`src/rtl/sync_pkg.sv`:
```
// Shared handshake state types for the synchronised fork and join stages.
// Pure types package: no latency or backpressure of its own.
package sync_pkg;

  typedef enum logic [1:0] {
    F_IDLE,
    F_REQ,
    F_ACKD,
    F_REL
  } fork_state_e;

endpackage

```
`src/rtl/sync_ff.sv`:
```
// Flop-chain synchroniser for one handshake level, async reset to 0.
// Latency STAGES edges (0 = straight wire); no backpressure, level passes through.
module sync_ff #(
  parameter int STAGES = 2
) (
  input  logic clk_i,
  input  logic rst_i,
  input  logic d_i,
  output logic q_o
);

  generate
    if (STAGES == 0) begin : g_bypass
      logic unused_clk_rst;
      assign unused_clk_rst = clk_i | rst_i;
      assign q_o = d_i;
    end else begin : g_chain
      logic [STAGES-1:0] q;

      always_ff @(posedge clk_i or posedge rst_i) begin
        if (rst_i) begin
          q <= '0;
        end else begin
          q[0] <= d_i;
          for (int i = 1; i < STAGES; i++) begin
            q[i] <= q[i-1];
          end
        end
      end

      assign q_o = q[STAGES-1];
    end
  endgenerate

endmodule

```
`src/rtl/fork_4ph.sv`:
```
// 4-phase bundled-data fork: one upstream token broadcast to two consumers.
// Latency SYNC_STAGES+1 edges input->output; upstream ack waits for both consumer acks.
module fork_4ph
  import sync_pkg::*;
#(
  parameter int WIDTH       = 32,
  parameter int SYNC_STAGES = 2
) (
  input  logic             clk_i,
  input  logic             rst_i,
  input  logic             req_in_i,
  input  logic [WIDTH-1:0] data_in_i,
  output logic             ack_in_o,
  output logic             req_out1_o,
  output logic             req_out2_o,
  output logic [WIDTH-1:0] data_out_o,
  input  logic             ack_out1_i,
  input  logic             ack_out2_i,
  output logic             err_o
);

  logic req_s, ack1_s, ack2_s;

  sync_ff #(.STAGES(SYNC_STAGES)) u_sync_req (
    .clk_i(clk_i), .rst_i(rst_i), .d_i(req_in_i),   .q_o(req_s)
  );
  sync_ff #(.STAGES(SYNC_STAGES)) u_sync_ack1 (
    .clk_i(clk_i), .rst_i(rst_i), .d_i(ack_out1_i), .q_o(ack1_s)
  );
  sync_ff #(.STAGES(SYNC_STAGES)) u_sync_ack2 (
    .clk_i(clk_i), .rst_i(rst_i), .d_i(ack_out2_i), .q_o(ack2_s)
  );

  fork_state_e      state_q, state_n;
  logic             rec1_q, rec1_n, rec2_q, rec2_n;
  logic             err_q, err_n;
  logic             cap;
  logic             req_out_q, ack_in_q;
  logic [WIDTH-1:0] data_q;

  always_comb begin
    state_n = state_q;
    rec1_n  = rec1_q;
    rec2_n  = rec2_q;
    err_n   = err_q;
    cap     = 1'b0;
    case (state_q)
      F_IDLE: begin
        if (ack1_s || ack2_s) err_n = 1'b1;
        if (req_s) begin
          state_n = F_REQ;
          cap     = 1'b1;
          rec1_n  = 1'b0;
          rec2_n  = 1'b0;
        end
      end
      F_REQ: begin
        // A consumer dropping its ack before the fork has released is a violation.
        if (!req_s || (rec1_q && !ack1_s) || (rec2_q && !ack2_s)) err_n = 1'b1;
        rec1_n = rec1_q | ack1_s;
        rec2_n = rec2_q | ack2_s;
        if (rec1_n && rec2_n) state_n = F_ACKD;
      end
      F_ACKD: begin
        if (!req_s) begin
          state_n = F_REL;
          rec1_n  = 1'b0;
          rec2_n  = 1'b0;
        end
      end
      F_REL: begin
        rec1_n = rec1_q | ~ack1_s;
        rec2_n = rec2_q | ~ack2_s;
        if (rec1_n && rec2_n) state_n = F_IDLE;
      end
      default: state_n = F_IDLE;
    endcase
  end

  // Outputs are registered from the next state so nothing is decoded after a flop.
  always_ff @(posedge clk_i or posedge rst_i) begin
    if (rst_i) begin
      state_q   <= F_IDLE;
      rec1_q    <= 1'b0;
      rec2_q    <= 1'b0;
      err_q     <= 1'b0;
      req_out_q <= 1'b0;
      ack_in_q  <= 1'b0;
      data_q    <= '0;
    end else begin
      state_q   <= state_n;
      rec1_q    <= rec1_n;
      rec2_q    <= rec2_n;
      err_q     <= err_n;
      req_out_q <= (state_n == F_REQ) || (state_n == F_ACKD);
      ack_in_q  <= (state_n == F_ACKD) || (state_n == F_REL);
      if (cap) data_q <= data_in_i;
    end
  end

  assign req_out1_o = req_out_q;
  assign req_out2_o = req_out_q;
  assign ack_in_o   = ack_in_q;
  assign data_out_o = data_q;
  assign err_o      = err_q;

endmodule

```
`config.mk`:
```
export PLATFORM = asap7
export DESIGN_NAME = fork_4ph
export DESIGN_NICKNAME = d
export VERILOG_FILES = /design/src/rtl/sync_pkg.sv /design/src/rtl/sync_ff.sv /design/src/rtl/fork_4ph.sv
export SDC_FILE = /design/constraint.sdc
export NUM_CORES = 1
export LEC_CHECK = 0
export CORE_ASPECT_RATIO = 1.25
export CORE_UTILIZATION = 42
export CORNER = TC
export DETAILED_ROUTE_END_ITERATION = 10
export DONT_BUFFER_PORTS = 1
export GPL_TIMING_DRIVEN = 0
export MAX_ROUTING_LAYER = M5
export SLEW_MARGIN = 20
export SYNTH_ARGS = -nofsm -noshare
export SYNTH_HDL_FRONTEND = slang
export SYNTH_SLANG_ARGS = --single-unit
```
`constraint.sdc`:
```
# times in ps, capacitances in fF
create_clock -name clk_i -period 270 [get_ports clk_i]
set_clock_uncertainty 10 [all_clocks]
set_input_delay 13.5 -clock clk_i [delete_from_list [all_inputs] [get_ports clk_i]]
set_output_delay 13.5 -clock clk_i [all_outputs]
set_load 5 [all_outputs]
```
Word-level counts from Yosys, hierarchy flattened
Index checks and enable logic that the tools add are counted.
Word-level totals
  flip-flop bits (word level): 45
  input port bits: 37
  output and inout bits: 36
  word-level logic and storage cells: 56
Operators by class
  equality and inequality tests: 10
  mux-type cells: 14
  bitwise logic cells: 6
  reductions and logical operators: 16
Operators with widths (count)
  $eq 2x2->1 const B: 4
  $mux 2: 4
  $pmux 1 s4: 2
  $pmux 2 s4: 1
  $mux 1: 6
  $ne 2x2->1 const B: 3
  $logic_or 1x1->1: 5
  $eq 2x1->1 const B: 2
  $logic_and 1x1->1: 4
  $or 1x1->1: 4
  $logic_not 1->1: 3
  $reduce_and 3->1: 1
  $logic_not 2->1: 1
  $ne 2x1->1 const B: 1
  $not 1->1: 2
  $pmux 1 s2: 1
  $reduce_and 2->1: 1
  $reduce_bool 2->1: 1

Longest topological paths before layout
Gate-level depths: netlist (run 1).
  depth after elaboration: 7
  mapped depth: 5
  gate-level depth less buffers: 3

Cells and area by module
Synthesis (run 1) repeated with hierarchy kept, for this count alone.
Unflattened totals
  cell total of the unflattened synthesis: 194
  area, all modules: 29.262 um^2
By module, submodules not included
  fork_4ph: times used 1, cells each 176, area each 26.200 um^2, seq. area each 14.405 um^2
  sync_ff: times used 3, cells each 6, area each 1.021 um^2, seq. area each 0.758 um^2

Worst setup path before layout (run 1)
No wires, ideal clock.
  kind: register -> register
  from: register ack_in_o (netlist name)
  to: register data_q[0], in the netlist data_out_o[0]
  library setup time: 23.5 ps
  data arrival time: 183.4 ps
  data required time: 236.5 ps
  path slack: 53.1 ps
  stages on the path, launching flop included: 6
  buffers on the path: 2
  clock period less this slack: 216.9 ps
  path through: DFFASRHQNx1 -> INVx4 -> OR3x1 -> BUFx6f -> BUFx12f -> AOI21x1
RTL lines
  end signal: assignment: RTL line fork_4ph.sv:97  | if (cap) data_q <= data_in_i;
  end: declaration: RTL line fork_4ph.sv:39  | logic [WIDTH-1:0] data_q;

Worst setup path in the final report (run 1)
  from: register u_sync_req.g_chain.q[1]
  to: register data_q[5], in the netlist data_out_o[5]
Between the ends
  longest elaborated chain between the ends: 2
RTL lines
  start: declaration: RTL line sync_ff.sv:18  | logic [STAGES-1:0] q;
  start signal: indexed assignment: RTL line sync_ff.sv:26  | q[i] <= q[i-1];
  $mux 1: RTL line fork_4ph.sv:50  | if (req_s) begin
  $mux 1: RTL line fork_4ph.sv:47  | case (state_q)
No other way between the ends.
A chain may end at the register's enable or synchronous reset.

==> run_summary.xml, run 1 <==
<?xml version="1.0" encoding="UTF-8"?>
<metrics>
  <group name="routing">
    <metric name="ant_nets" unit="">0</metric>
    <metric name="drc_errors" unit="">0</metric>
    <metric name="vias_per_cell" unit="">5.51</metric>
    <metric name="drt_iter0_drc" unit="">28</metric>
    <metric name="first_pass_iters" unit="">2</metric>
    <metric name="m4RoutedLength" unit="um">51</metric>
    <metric name="wire_per_inst" unit="um">1.50</metric>
    <metric name="via_count" unit="">2424</metric>
    <metric name="top_signal_layer_used" unit="">M5</metric>
    <metric name="route.layer.m2.wl" unit="um">240</metric>
    <metric name="m3WireLength" unit="um">332</metric>
    <metric name="routed_wl" unit="um">659</metric>
  </group>
  <group name="clocking">
    <metric name="worst_setup_hold_path_clk_slew" unit="ps">42</metric>
    <metric name="clkSinkCount" unit="">44</metric>
    <metric name="clock_latency" unit="ps">56</metric>
    <metric name="cts_root_buffer" unit="">BUFx2</metric>
    <metric name="clock_tree.htree_level_count" unit="">2</metric>
    <metric name="max-clock-path-buffers" unit="">2</metric>
    <metric name="post_cts.resized_instances" unit="">0</metric>
    <metric name="cts-buffers-inserted" unit="">5</metric>
    <metric name="tritoncts" unit="">built</metric>
  </group>
  <group name="final_layout">
    <metric name="area_growth_from_synthesis_to_final_layout" unit="%">34.4</metric>
    <metric name="final_net_count" unit="">404</metric>
    <metric name="final_core_utilization" unit="%">57.8</metric>
    <metric name="drive_above_1_share" unit="%">39.4</metric>
    <metric name="num_antenna_cells" unit="">0</metric>
  </group>
  <group name="sta">
    <metric name="final.setup.tns" unit="ps">0</metric>
    <metric name="tightestPinTransition" unit="ps">94.6</metric>
    <metric name="timing.max_slew.rel_slack" unit="%">70.5</metric>
    <metric name="min_period" unit="ps">245</metric>
    <metric name="finalWorstSetupSlack" unit="ps">25.2</metric>
    <metric name="report.final.hold_viol_count" unit="">0</metric>
    <metric name="report.final.setup_viol" unit="">0</metric>
    <metric name="layout_worst_path_cycle_share" unit="%">90.7</metric>
    <metric name="clock.fmax" unit="GHz">4.09</metric>
    <metric name="finalMaxSlewViolations" unit="">0</metric>
    <metric name="grt_setup_unrepaired" unit="">no</metric>
  </group>
  <group name="floorplan">
    <metric name="start_util" unit="%">43.0</metric>
    <metric name="fp.dieW" unit="um">9.90</metric>
    <metric name="rows" unit="">36</metric>
    <metric name="i_o_pins" unit="">73</metric>
    <metric name="total_die_area" unit="sq um">118</metric>
    <metric name="fp.dieH" unit="um">11.9</metric>
    <metric name="fp.coreArea" unit="sq um">76.1</metric>
  </group>
  <group name="synthesis">
    <metric name="synth_fa_ha_area_share" unit="%">0</metric>
    <metric name="synth_cell_type_count" unit="">24</metric>
    <metric name="synth-seq-area-share" unit="%">50.9</metric>
    <metric name="synth.avg_cell_area" unit="sq um">0.144</metric>
    <metric name="synth_cells" unit="">228</metric>
    <metric name="compound_cell_area_share_of_the_yosys_netlist" unit="%">16.7</metric>
    <metric name="combinational_family_with_the_most_area_after_synthesis" unit="">buffers and inverters</metric>
    <metric name="syn_area" unit="sq um">32.8</metric>
    <metric name="ys_warn_count" unit="">1</metric>
    <metric name="synth_xor_area_share" unit="%">0</metric>
    <metric name="yosys.area_share.simple" unit="%">14.5</metric>
    <metric name="number_of_synthesized_register_bits" unit="">44</metric>
  </group>
  <group name="power">
    <metric name="pwr_density" unit="mW/mm^2">21500</metric>
    <metric name="ir_worst_vdd" unit="uV">4130</metric>
    <metric name="fin_total_pwr" unit="W">0.000946</metric>
    <metric name="leakage" unit="nW">30.3</metric>
  </group>
  <group name="global_route">
    <metric name="grt_overflow" unit="">0</metric>
    <metric name="grt_first_pass_wirelength" unit="um">1100</metric>
    <metric name="grt_max_degree" unit="">24</metric>
    <metric name="grt_pass1_vias" unit="">2491</metric>
    <metric name="global_route.usage.total" unit="%">9.31</metric>
  </group>
  <group name="worst_setup_path">
    <metric name="crit_chain" unit="">INVx1 -&gt; BUFx3 -&gt; AND4x2 -&gt; BUFx2 -&gt; AOI21x1</metric>
    <metric name="timing.critical_path.slowest_stage_cell" unit="">DFFASRHQNx1</metric>
    <metric name="critical_path_peak_fanout" unit="">10</metric>
    <metric name="cp_slowest_stage_delay" unit="ps">87</metric>
    <metric name="critPathArrivalTime" unit="ps">289</metric>
    <metric name="startpoint_to_endpoint_class_of_the_critical_path" unit="">reg -&gt; reg</metric>
    <metric name="cp-start-kind" unit="">register</metric>
    <metric name="worst_setup_path_end_kind" unit="">register</metric>
    <metric name="worstPathRequired" unit="ps">314</metric>
    <metric name="ff_to_ff_path_depth" unit="">5</metric>
  </group>
  <group name="placement">
    <metric name="place_congestion" unit="">0.548</metric>
    <metric name="port-buffer-count" unit="">0</metric>
    <metric name="post-dp-hpwl" unit="um">460</metric>
    <metric name="pre_cts_slack" unit="ps">40.0</metric>
  </group>
  <group name="flow_run">
    <metric name="maxCapViolations" unit="">0</metric>
  </group>
  <group name="hold_path">
    <metric name="worstHoldPathCells" unit="">5</metric>
    <metric name="tightest_hold_check_type" unit="">in -&gt; reg</metric>
  </group>
  <group name="outcome">
    <metric name="status" unit="">complete, no violations</metric>
  </group>
</metrics>
==> cell usage after synthesis <==
library cell | n | area, sq um
INVx1 | 76 | 3.32
TIEHIx1 | 1 | 0.0437
AO221x1 | 4 | 0.583
OAI21x1 | 1 | 0.117
BUFx8 | 3 | 0.525
AOI221x1 | 1 | 0.204
AO22x1 | 3 | 0.394
NAND2x1 | 1 | 0.0875
OR2x4 | 2 | 0.233
NOR2x1 | 3 | 0.262
BUFx6f | 4 | 0.583
BUFx2 | 1 | 0.0729
AND3x1 | 2 | 0.175
AOI21x1 | 32 | 3.73
BUFx3 | 5 | 0.437
AND4x2 | 26 | 3.03
AND4x1 | 6 | 0.612
AO21x1 | 5 | 0.437
DFFASRHQNx1 | 44 | 16.7
OR2x2 | 1 | 0.0875
AND2x2 | 1 | 0.0875
INVx4 | 1 | 0.0875
BUFx12f | 3 | 0.787
OR3x1 | 2 | 0.175
==> worst max-delay path: cells and delay by family, from the launching register on <==
| kind | cells | cell delay [ps] |
|---|---|---|
| AOI/OAI and AO/OA | 1 | 8 |
| buffers and inverters | 3 | 98 |
| DFF | 1 | 87 |
| and+or+nand+nor | 1 | 37 |
==> routing by layer <==
layer / global-route usage (%) / vias up
M7: - / -
M6: - / 0
M5: 2.04 / 0
M4: 2.67 / 43
M3: 15.6 / 117
M2: 14.4 / 1314
M1: - / 950
==> power breakdown <==
part	internal, W	switching [W]	leakage, nW
clock	0.0000237	0.0000652	0.571
sequential	0.000308	0.0000672	8.31
combinational	0.000178	0.000304	21.4
total	0.000510	0.000436	30.3
==> registers in the layout, summed over array words and instances (netlist names) <==
signal                 flops
u_sync_ack1.g_chain.q      2
err_o                      1
ack_in_o                   1
req_out1_o                 1
u_sync_req.g_chain.q       2
data_out_o                32
u_sync_ack2.g_chain.q      2
state_q                    1
rec1_q                     1
rec2_q                     1
==> worst paths after layout <==
kind                                     startpoint                       end  slack (ps)
setup / recovery            u_sync_req.g_chain.q[1]             data_out_o[5]          25
hold / removal                        data_in_i[21]            data_out_o[21]           2
setup reg to reg            u_sync_req.g_chain.q[1]             data_out_o[5]          25
hold reg to reg            u_sync_ack1.g_chain.q[0]  u_sync_ack1.g_chain.q[1]          35
max in group asynchronous                     rst_i                state_q[0]         210
min in group asynchronous                     rst_i            data_out_o[31]           8
==> metrics by stage <==
| stage | instances | area [sq um] | hold WS [ps] |
|---|---|---|---|
| 3_3_place_gp | 343 | 36.7 | -6.83 |
| 5_1_grt | 440 | 44.0 | 0.348 |
| 3_5_place_dp | 344 | 37.0 | -6.82 |
| 2_1_floorplan | 271 | 34.6 | -6.88 |
| 6_report | 440 | 44.0 | 2.16 |
| 4_1_cts | 439 | 43.9 | 0.269 |
==> area by class of cell <==
type / count / area [sq um]
buffer: 16 / 2.41
clock buffer: 5 / 0.365
clock inverter: 3 / 0.219
fill: 434 / 32.1
inverter: 77 / 3.43
multi-input combinational: 90 / 10.2
sequential: 44 / 16.7
tap: 72 / 2.10
tie: 44 / 1.92
timing repair buffer: 89 / 6.68
==> logic make-up (layout without fill, tap and decap cells) <==
group | Yosys count | after routing
AOI/OAI and AO/OA | 46 | 46
buffers and inverters | 93 | 190
DFF | 44 | 44
other | 1 | 44
and+or+nand+nor | 44 | 44
==> placed cells by master, fill, tap and decap left out, drive strengths merged <==
cell	instances
AO21	5
AOI21	32
OR2	3
AOI221	1
AND3	2
TIEHI	44
INV	80
AO22	3
AND4	32
AND2	1
OAI21	1
NAND2	1
AO221	4
OR3	2
NOR2	3
DFFASRHQN	44
BUF	110
==> timing repair <==
action,in CTS,in global routing
setup buffers,0,0
endpoints found under the hold margin,79,1
hold buffers,87,1
No activity file was read; power rests on OpenSTA's default activity.
==> run 2, diff against run 1 <==
--- a/config.mk
+++ b/config.mk
@@ -6,12 +6,13 @@
 export NUM_CORES = 1
 export LEC_CHECK = 0
 export CORE_ASPECT_RATIO = 1.25
-export CORE_UTILIZATION = 42
+export CORE_UTILIZATION = 50
 export CORNER = TC
 export DETAILED_ROUTE_END_ITERATION = 10
 export DONT_BUFFER_PORTS = 1
 export GPL_TIMING_DRIVEN = 0
 export MAX_ROUTING_LAYER = M5
+export PLACE_DENSITY = 0.68
 export SLEW_MARGIN = 20
 export SYNTH_ARGS = -nofsm -noshare
 export SYNTH_HDL_FRONTEND = slang
==> run_summary.xml, run 2 (synthesis results as in run 1) <==
<?xml version="1.0" encoding="UTF-8"?>
<metrics>
  <group name="outcome">
    <metric name="status" unit="">complete, no violations</metric>
  </group>
  <group name="sta">
    <metric name="report.final.setup_viol" unit="">0</metric>
    <metric name="timing.max_slew.rel_slack" unit="%">68.8</metric>
    <metric name="grt_setup_unrepaired" unit="">no</metric>
    <metric name="final.setup.tns" unit="ps">0</metric>
    <metric name="min_period" unit="ps">237</metric>
    <metric name="clock.fmax" unit="GHz">4.22</metric>
    <metric name="report.final.hold_viol_count" unit="">0</metric>
    <metric name="finalMaxSlewViolations" unit="">0</metric>
    <metric name="tightestPinTransition" unit="ps">99.9</metric>
    <metric name="layout_worst_path_cycle_share" unit="%">87.9</metric>
  </group>
  <group name="flow_run">
    <metric name="maxCapViolations" unit="">0</metric>
  </group>
  <group name="routing">
    <metric name="drc_errors" unit="">0</metric>
    <metric name="routed_wl" unit="um">660</metric>
    <metric name="drt_iter0_drc" unit="">9</metric>
    <metric name="wire_per_inst" unit="um">1.53</metric>
    <metric name="first_pass_iters" unit="">4</metric>
    <metric name="ant_nets" unit="">0</metric>
    <metric name="vias_per_cell" unit="">5.65</metric>
    <metric name="via_count" unit="">2437</metric>
  </group>
  <group name="worst_setup_path">
    <metric name="ff_to_ff_path_depth" unit="">5</metric>
    <metric name="timing.critical_path.slowest_stage_cell" unit="">DFFASRHQNx1</metric>
    <metric name="worst_r2r_end" unit="">data_out_o[0]</metric>
    <metric name="critical_path_capture_point" unit="">data_out_o[0]</metric>
    <metric name="cp_slowest_stage_delay" unit="ps">86</metric>
    <metric name="timing.reg2reg.setup_slack" unit="ps">33</metric>
    <metric name="r2r_start" unit="">u_sync_req.g_chain.q[1]</metric>
    <metric name="startpoint_to_endpoint_class_of_the_critical_path" unit="">reg -&gt; reg</metric>
    <metric name="crit_chain" unit="">INVx1 -&gt; BUFx3 -&gt; AND4x1 -&gt; BUFx2 -&gt; AOI21x1</metric>
    <metric name="cp-start-kind" unit="">register</metric>
    <metric name="worst_setup_path_end_kind" unit="">register</metric>
    <metric name="critical_path_peak_fanout" unit="">10</metric>
    <metric name="setup.worst_path.start" unit="">u_sync_req.g_chain.q[1]</metric>
    <metric name="critPathArrivalTime" unit="ps">280</metric>
    <metric name="worstPathRequired" unit="ps">312</metric>
  </group>
  <group name="floorplan">
    <metric name="fp.dieH" unit="um">11.1</metric>
    <metric name="total_die_area" unit="sq um">102</metric>
    <metric name="fp.dieW" unit="um">9.24</metric>
    <metric name="fp.coreArea" unit="sq um">64.0</metric>
    <metric name="rows" unit="">33</metric>
    <metric name="start_util" unit="%">51.2</metric>
    <metric name="i_o_pins" unit="">73</metric>
  </group>
  <group name="final_layout">
    <metric name="layout.cell_area.non_filler" unit="sq um">43.8</metric>
    <metric name="seqCellArea" unit="sq um">16.7</metric>
    <metric name="most_common_cell_after_layout_fill_and_taps_aside" unit="">BUFx2</metric>
    <metric name="instances_no_fill" unit="">431</metric>
    <metric name="drive_above_1_share" unit="%">38.9</metric>
    <metric name="multiInputGateArea" unit="sq um">10.2</metric>
    <metric name="num_antenna_cells" unit="">0</metric>
    <metric name="mostFrequentLayoutCells" unit="">BUFx2 (92), INVx1 (75), DFFASRHQNx1 (44), TIEHIx1 (44), AOI21x1 (32)</metric>
    <metric name="largest_register_ff_count" unit="">32</metric>
    <metric name="area_growth_from_synthesis_to_final_layout" unit="%">33.6</metric>
    <metric name="final_net_count" unit="">401</metric>
    <metric name="final.fill_count" unit="">342</metric>
  </group>
  <group name="clocking">
    <metric name="cts-buffers-inserted" unit="">5</metric>
    <metric name="cts_root_buffer" unit="">BUFx2</metric>
    <metric name="tritoncts" unit="">built</metric>
    <metric name="clock_tree.htree_level_count" unit="">2</metric>
    <metric name="total_setup_buffers_inserted_after_cts" unit="">0</metric>
    <metric name="clock_latency" unit="ps">55</metric>
    <metric name="max-clock-path-buffers" unit="">2</metric>
    <metric name="worst_setup_hold_path_clk_slew" unit="ps">40</metric>
    <metric name="clkSinkCount" unit="">44</metric>
  </group>
  <group name="placement">
    <metric name="postPlaceCellArea" unit="sq um">36.8</metric>
    <metric name="port-buffer-count" unit="">0</metric>
    <metric name="dp_cells" unit="">338</metric>
    <metric name="place_congestion" unit="">0.548</metric>
    <metric name="post-dp-hpwl" unit="um">450</metric>
  </group>
  <group name="power">
    <metric name="pwr_density" unit="mW/mm^2">21900</metric>
    <metric name="ir_worst_vdd" unit="uV">4950</metric>
    <metric name="leakage" unit="nW">30.2</metric>
  </group>
  <group name="global_route">
    <metric name="global_route.usage.total" unit="%">10.6</metric>
    <metric name="grt_first_pass_wirelength" unit="um">1100</metric>
    <metric name="grt_pass1_vias" unit="">2438</metric>
    <metric name="grt_max_degree" unit="">23</metric>
    <metric name="grt_overflow" unit="">0</metric>
  </group>
  <group name="hold_path">
    <metric name="tightest_hold_check_type" unit="">in -&gt; reg</metric>
  </group>
</metrics>
-- run 2: changes by cell type in the layout (fill, tap and decap cells not counted), sizes merged --
cell / before / now
BUF: 110 / 109
INV: 80 / 78
-- run 2: final cells by class --
| class | count | area share [%] |
|---|---|---|
| Buffer | 16 | 5.50 |
| Clock buffer | 7 | 1.47 |
| Clock inverter | 1 | 0.167 |
| Inverter | 77 | 7.83 |
| Multi-Input combinational cell | 90 | 23.4 |
| Sequential cell | 44 | 38.1 |
| Tap cell | 66 | 4.40 |
| Tie cell | 44 | 4.40 |
| Timing Repair Buffer | 86 | 14.8 |
-- run 2: per-stage QoR --
step / power, W / setup slack, ps / util [%] / hold WS [ps]
floorplan: 0.000800 / 53.1 / - / -6.88
global placement: 0.000839 / 43.0 / 57.1 / -6.83
detailed placement: 0.000845 / 42.9 / 57.6 / -6.83
CTS: 0.000960 / 33.7 / 68.4 / 0.656
global route: 0.000989 / 26.8 / 68.4 / 0.00391
finish: 0.000957 / 32.8 / 68.4 / 1.50
-- run 2: worst max-delay path: cells and delay by family (launching register included) --
| family | cells | cell delay [ps] |
|---|---|---|
| compound gates | 1 | 8 |
| flops | 1 | 86 |
| buf+inv | 3 | 96 |
| simple gates | 1 | 33 |
-- run 2: power by group --
group	leakage [nW]	internal, W	switching, W
clock network	0.793	0.0000395	0.0000606
registers	8.31	0.000308	0.0000678
logic	21.1	0.000176	0.000304
total	30.2	0.000524	0.000432
-- run 2: metal layers --
| layer | up-vias | track usage (%) | wire length [um] |
|---|---|---|---|
| M4 | 39 | 2.49 | 50 |
| M1 | 944 | - | - |
| M7 | - | - | 0 |
| M6 | 0 | - | 0 |
| M2 | 1316 | 16.5 | 242 |
| M5 | 0 | 3.01 | 37 |
| M3 | 138 | 17.6 | 330 |
-- run 2: what timing repair did --
| item | in CTS | in global routing |
|---|---|---|
| hold buffers | 85 | 0 |
| gates resized for setup | 0 | 0 |
| setup endpoints to repair | 0 | 0 |
| hold endpoints to repair | 79 | 0 |
-- run 2: worst min-delay path by stage --
stage | from | to | slack (ps) | depth (start not counted)
final | data_in_i[28] | data_out_o[28] | 2 | 5
after global routing | data_in_i[28] | data_out_o[28] | 0.004 | 5
after CTS | data_in_i[10] | data_out_o[10] | 0.7 | 5
after detailed placement | req_in_i | u_sync_req.g_chain.q[0] | -7 | 0
after global placement | req_in_i | u_sync_req.g_chain.q[0] | -7 | 0
after floorplan | ack_out1_i | u_sync_ack1.g_chain.q[0] | -7 | 0
==> run 3, diff against run 2 <==
--- a/config.mk
+++ b/config.mk
@@ -6,13 +6,14 @@
 export NUM_CORES = 1
 export LEC_CHECK = 0
 export CORE_ASPECT_RATIO = 1.25
+export CORE_MARGIN = 2.5
 export CORE_UTILIZATION = 50
 export CORNER = TC
 export DETAILED_ROUTE_END_ITERATION = 10
 export DONT_BUFFER_PORTS = 1
 export GPL_TIMING_DRIVEN = 0
 export MAX_ROUTING_LAYER = M5
-export PLACE_DENSITY = 0.68
+export PLACE_DENSITY = 0.7
 export SLEW_MARGIN = 20
 export SYNTH_ARGS = -nofsm -noshare
 export SYNTH_HDL_FRONTEND = slang
==> constraint.sdc (replaced) <==
# times in ps, capacitances in fF
create_clock -name clk_i -period 213 [get_ports clk_i]
set_clock_uncertainty 10 [all_clocks]
set_input_delay 10.65 -clock clk_i [delete_from_list [all_inputs] [get_ports clk_i]]
set_output_delay 10.65 -clock clk_i [all_outputs]
set_load 5 [all_outputs]
==> run_summary.xml, run 3 (synthesis results as in run 1) <==
<?xml version="1.0" encoding="UTF-8"?>
<metrics>
  <group name="routing">
    <metric name="vias_per_cell" unit="">5.65</metric>
    <metric name="via_count" unit="">2493</metric>
    <metric name="first_pass_iters" unit="">4</metric>
    <metric name="drt_iter0_drc" unit="">111</metric>
    <metric name="drc_errors" unit="">0</metric>
    <metric name="wire_per_inst" unit="um">1.81</metric>
    <metric name="ant_nets" unit="">0</metric>
    <metric name="routed_wl" unit="um">797</metric>
  </group>
  <group name="clocking">
    <metric name="worst_setup_hold_path_clk_slew" unit="ps">39</metric>
    <metric name="clock_latency" unit="ps">55</metric>
    <metric name="cts_root_buffer" unit="">BUFx2</metric>
    <metric name="tritoncts" unit="">built</metric>
    <metric name="cts-buffers-inserted" unit="">5</metric>
    <metric name="clock_tree.htree_level_count" unit="">2</metric>
    <metric name="clkSinkCount" unit="">44</metric>
    <metric name="max-clock-path-buffers" unit="">2</metric>
  </group>
  <group name="hold_path">
    <metric name="min-delay-start" unit="">data_in_i[29]</metric>
    <metric name="worstHoldPathCells" unit="">5</metric>
    <metric name="tightest_hold_check_type" unit="">in -&gt; reg</metric>
  </group>
  <group name="power">
    <metric name="pwr_density" unit="mW/mm^2">28100</metric>
    <metric name="fin_total_pwr" unit="W">0.00128</metric>
    <metric name="leakage" unit="nW">32.8</metric>
    <metric name="ir_worst_vdd" unit="uV">7050</metric>
  </group>
  <group name="final_layout">
    <metric name="area_growth_from_synthesis_to_final_layout" unit="%">38.7</metric>
    <metric name="most_common_cell_after_layout_fill_and_taps_aside" unit="">BUFx2</metric>
    <metric name="multiInputGateArea" unit="sq um">10.3</metric>
    <metric name="seqCellArea" unit="sq um">16.7</metric>
    <metric name="num_antenna_cells" unit="">0</metric>
    <metric name="mostFrequentLayoutCells" unit="">BUFx2 (98), INVx1 (74), DFFASRHQNx1 (44), TIEHIx1 (44), AOI21x1 (32)</metric>
    <metric name="drive_above_1_share" unit="%">41.4</metric>
    <metric name="layout.cell_area.non_filler" unit="sq um">45.4</metric>
    <metric name="final_net_count" unit="">413</metric>
    <metric name="final.fill_count" unit="">326</metric>
    <metric name="largest_register_ff_count" unit="">32</metric>
  </group>
  <group name="sta">
    <metric name="layout_worst_path_cycle_share" unit="%">105</metric>
    <metric name="finalMaxSlewViolations" unit="">0</metric>
    <metric name="finalWorstSetupSlack" unit="ps">-10.9</metric>
    <metric name="report.final.setup_viol" unit="">32</metric>
    <metric name="report.final.hold_viol_count" unit="">0</metric>
    <metric name="timing.max_slew.rel_slack" unit="%">72.2</metric>
    <metric name="clock.fmax" unit="GHz">4.47</metric>
    <metric name="min_period" unit="ps">224</metric>
    <metric name="tightestPinTransition" unit="ps">89.0</metric>
    <metric name="grt_setup_unrepaired" unit="">yes</metric>
  </group>
  <group name="worst_setup_path">
    <metric name="critical_path_peak_fanout" unit="">10</metric>
    <metric name="startpoint_to_endpoint_class_of_the_critical_path" unit="">reg -&gt; reg</metric>
    <metric name="cp-start-kind" unit="">register</metric>
    <metric name="timing.reg2reg.setup_slack" unit="ps">-11</metric>
    <metric name="setup.worst_path.start" unit="">ack_in_o</metric>
    <metric name="worstPathRequired" unit="ps">239</metric>
    <metric name="worst_r2r_end" unit="">data_out_o[1]</metric>
    <metric name="r2r_start" unit="">ack_in_o</metric>
    <metric name="critPathArrivalTime" unit="ps">250</metric>
    <metric name="worst_setup_path_end_kind" unit="">register</metric>
    <metric name="critical_path_capture_point" unit="">data_out_o[1]</metric>
    <metric name="ff_to_ff_path_depth" unit="">5</metric>
  </group>
  <group name="placement">
    <metric name="port-buffer-count" unit="">0</metric>
    <metric name="place_congestion" unit="">0.555</metric>
    <metric name="post-dp-hpwl" unit="um">565</metric>
    <metric name="postPlaceCellArea" unit="sq um">36.8</metric>
  </group>
  <group name="outcome">
    <metric name="status" unit="">complete, but fails checks</metric>
    <metric name="failed_checks" unit="">negative setup slack</metric>
  </group>
  <group name="global_route">
    <metric name="grt_overflow" unit="">0</metric>
    <metric name="global_route.usage.total" unit="%">7.25</metric>
    <metric name="grt_first_pass_wirelength" unit="um">1220</metric>
    <metric name="grt_max_degree" unit="">25</metric>
    <metric name="grt_pass1_vias" unit="">2409</metric>
  </group>
  <group name="floorplan">
    <metric name="i_o_pins" unit="">73</metric>
    <metric name="fp.dieW" unit="um">12.2</metric>
    <metric name="start_util" unit="%">52.8</metric>
    <metric name="rows" unit="">32</metric>
    <metric name="fp.dieH" unit="um">14.1</metric>
    <metric name="total_die_area" unit="sq um">172</metric>
    <metric name="fp.coreArea" unit="sq um">62.1</metric>
  </group>
  <group name="flow_run">
    <metric name="maxCapViolations" unit="">0</metric>
  </group>
</metrics>
run 3: cell count changes in the layout (fill, tap and decap cells not counted), sizes merged:
cell,delta
BUF,+13
INV,-1
run 3: cell type report:
type	count	share of cell area, %
Buffer	16	6.51
Clock buffer	8	1.51
Inverter	77	7.57
Multi-Input combinational cell	90	22.6
Sequential cell	44	36.7
Tap cell	64	4.11
Tie cell	44	4.23
Timing Repair Buffer	98	16.7
run 3: worst min path at each step:
stage	end
after floorplan	u_sync_ack1.g_chain.q[0]
after global placement	u_sync_ack2.g_chain.q[0]
after detailed placement	u_sync_ack2.g_chain.q[0]
after CTS	data_out_o[20]
after global routing	data_out_o[29]
final	data_out_o[29]
run 3: what timing repair did:
| item | CTS | global route |
|---|---|---|
| gates cloned | 1 | 0 |
| endpoints found under the hold margin | 79 | 4 |
| hold buffers | 86 | 4 |
| setup endpoints to repair | 32 | 34 |
| setup buffers | 4 | 2 |
| pin swaps | 1 | 1 |
| resized for setup | 11 | 2 |
run 3: where the power goes:
| group | total [W] | switching [W] | leakage [nW] | internal, W |
|---|---|---|---|---|
| Combinational | 0.000681 | 0.000409 | 23.7 | 0.000272 |
| Sequential | 0.000475 | 0.0000840 | 8.31 | 0.000391 |
| Clock | 0.000122 | 0.0000734 | 0.716 | 0.0000488 |
| Total | 0.00128 | 0.000566 | 32.8 | 0.000712 |
run 3: metal layers:
metal  global-route usage [%]  wire, um  vias to the layer above
M2                       9.76       236                     1313
M3                       11.7       406                      168
M4                       3.35       103                       44
M5                       2.36        52                        0
M7                          -         0                        -
M6                          -         0                        0
M1                          -         -                      968
run 3: stage by stage:
step	setup TNS [ps]	instances	setup WS, ps	hold WS (ps)	utilization (%)
floorplan	-88.6	271	-2.95	-9.73	-
global placement	-468	335	-17.1	-9.58	58.8
detailed placement	-490	336	-18.1	-9.59	59.4
CTS	-284	435	-10.7	0.116	72.3
global route	-445	441	-16.6	0.0688	73.2
finish	-254	441	-10.9	1.32	73.2
run 3: worst max-delay path: stages, from the launching register on:
cell and delay (ps):
DFFASRHQNx1 76, INVx4 21, OR3x1 35, BUFx6f 24, BUFx12f 23, AOI21x1 14
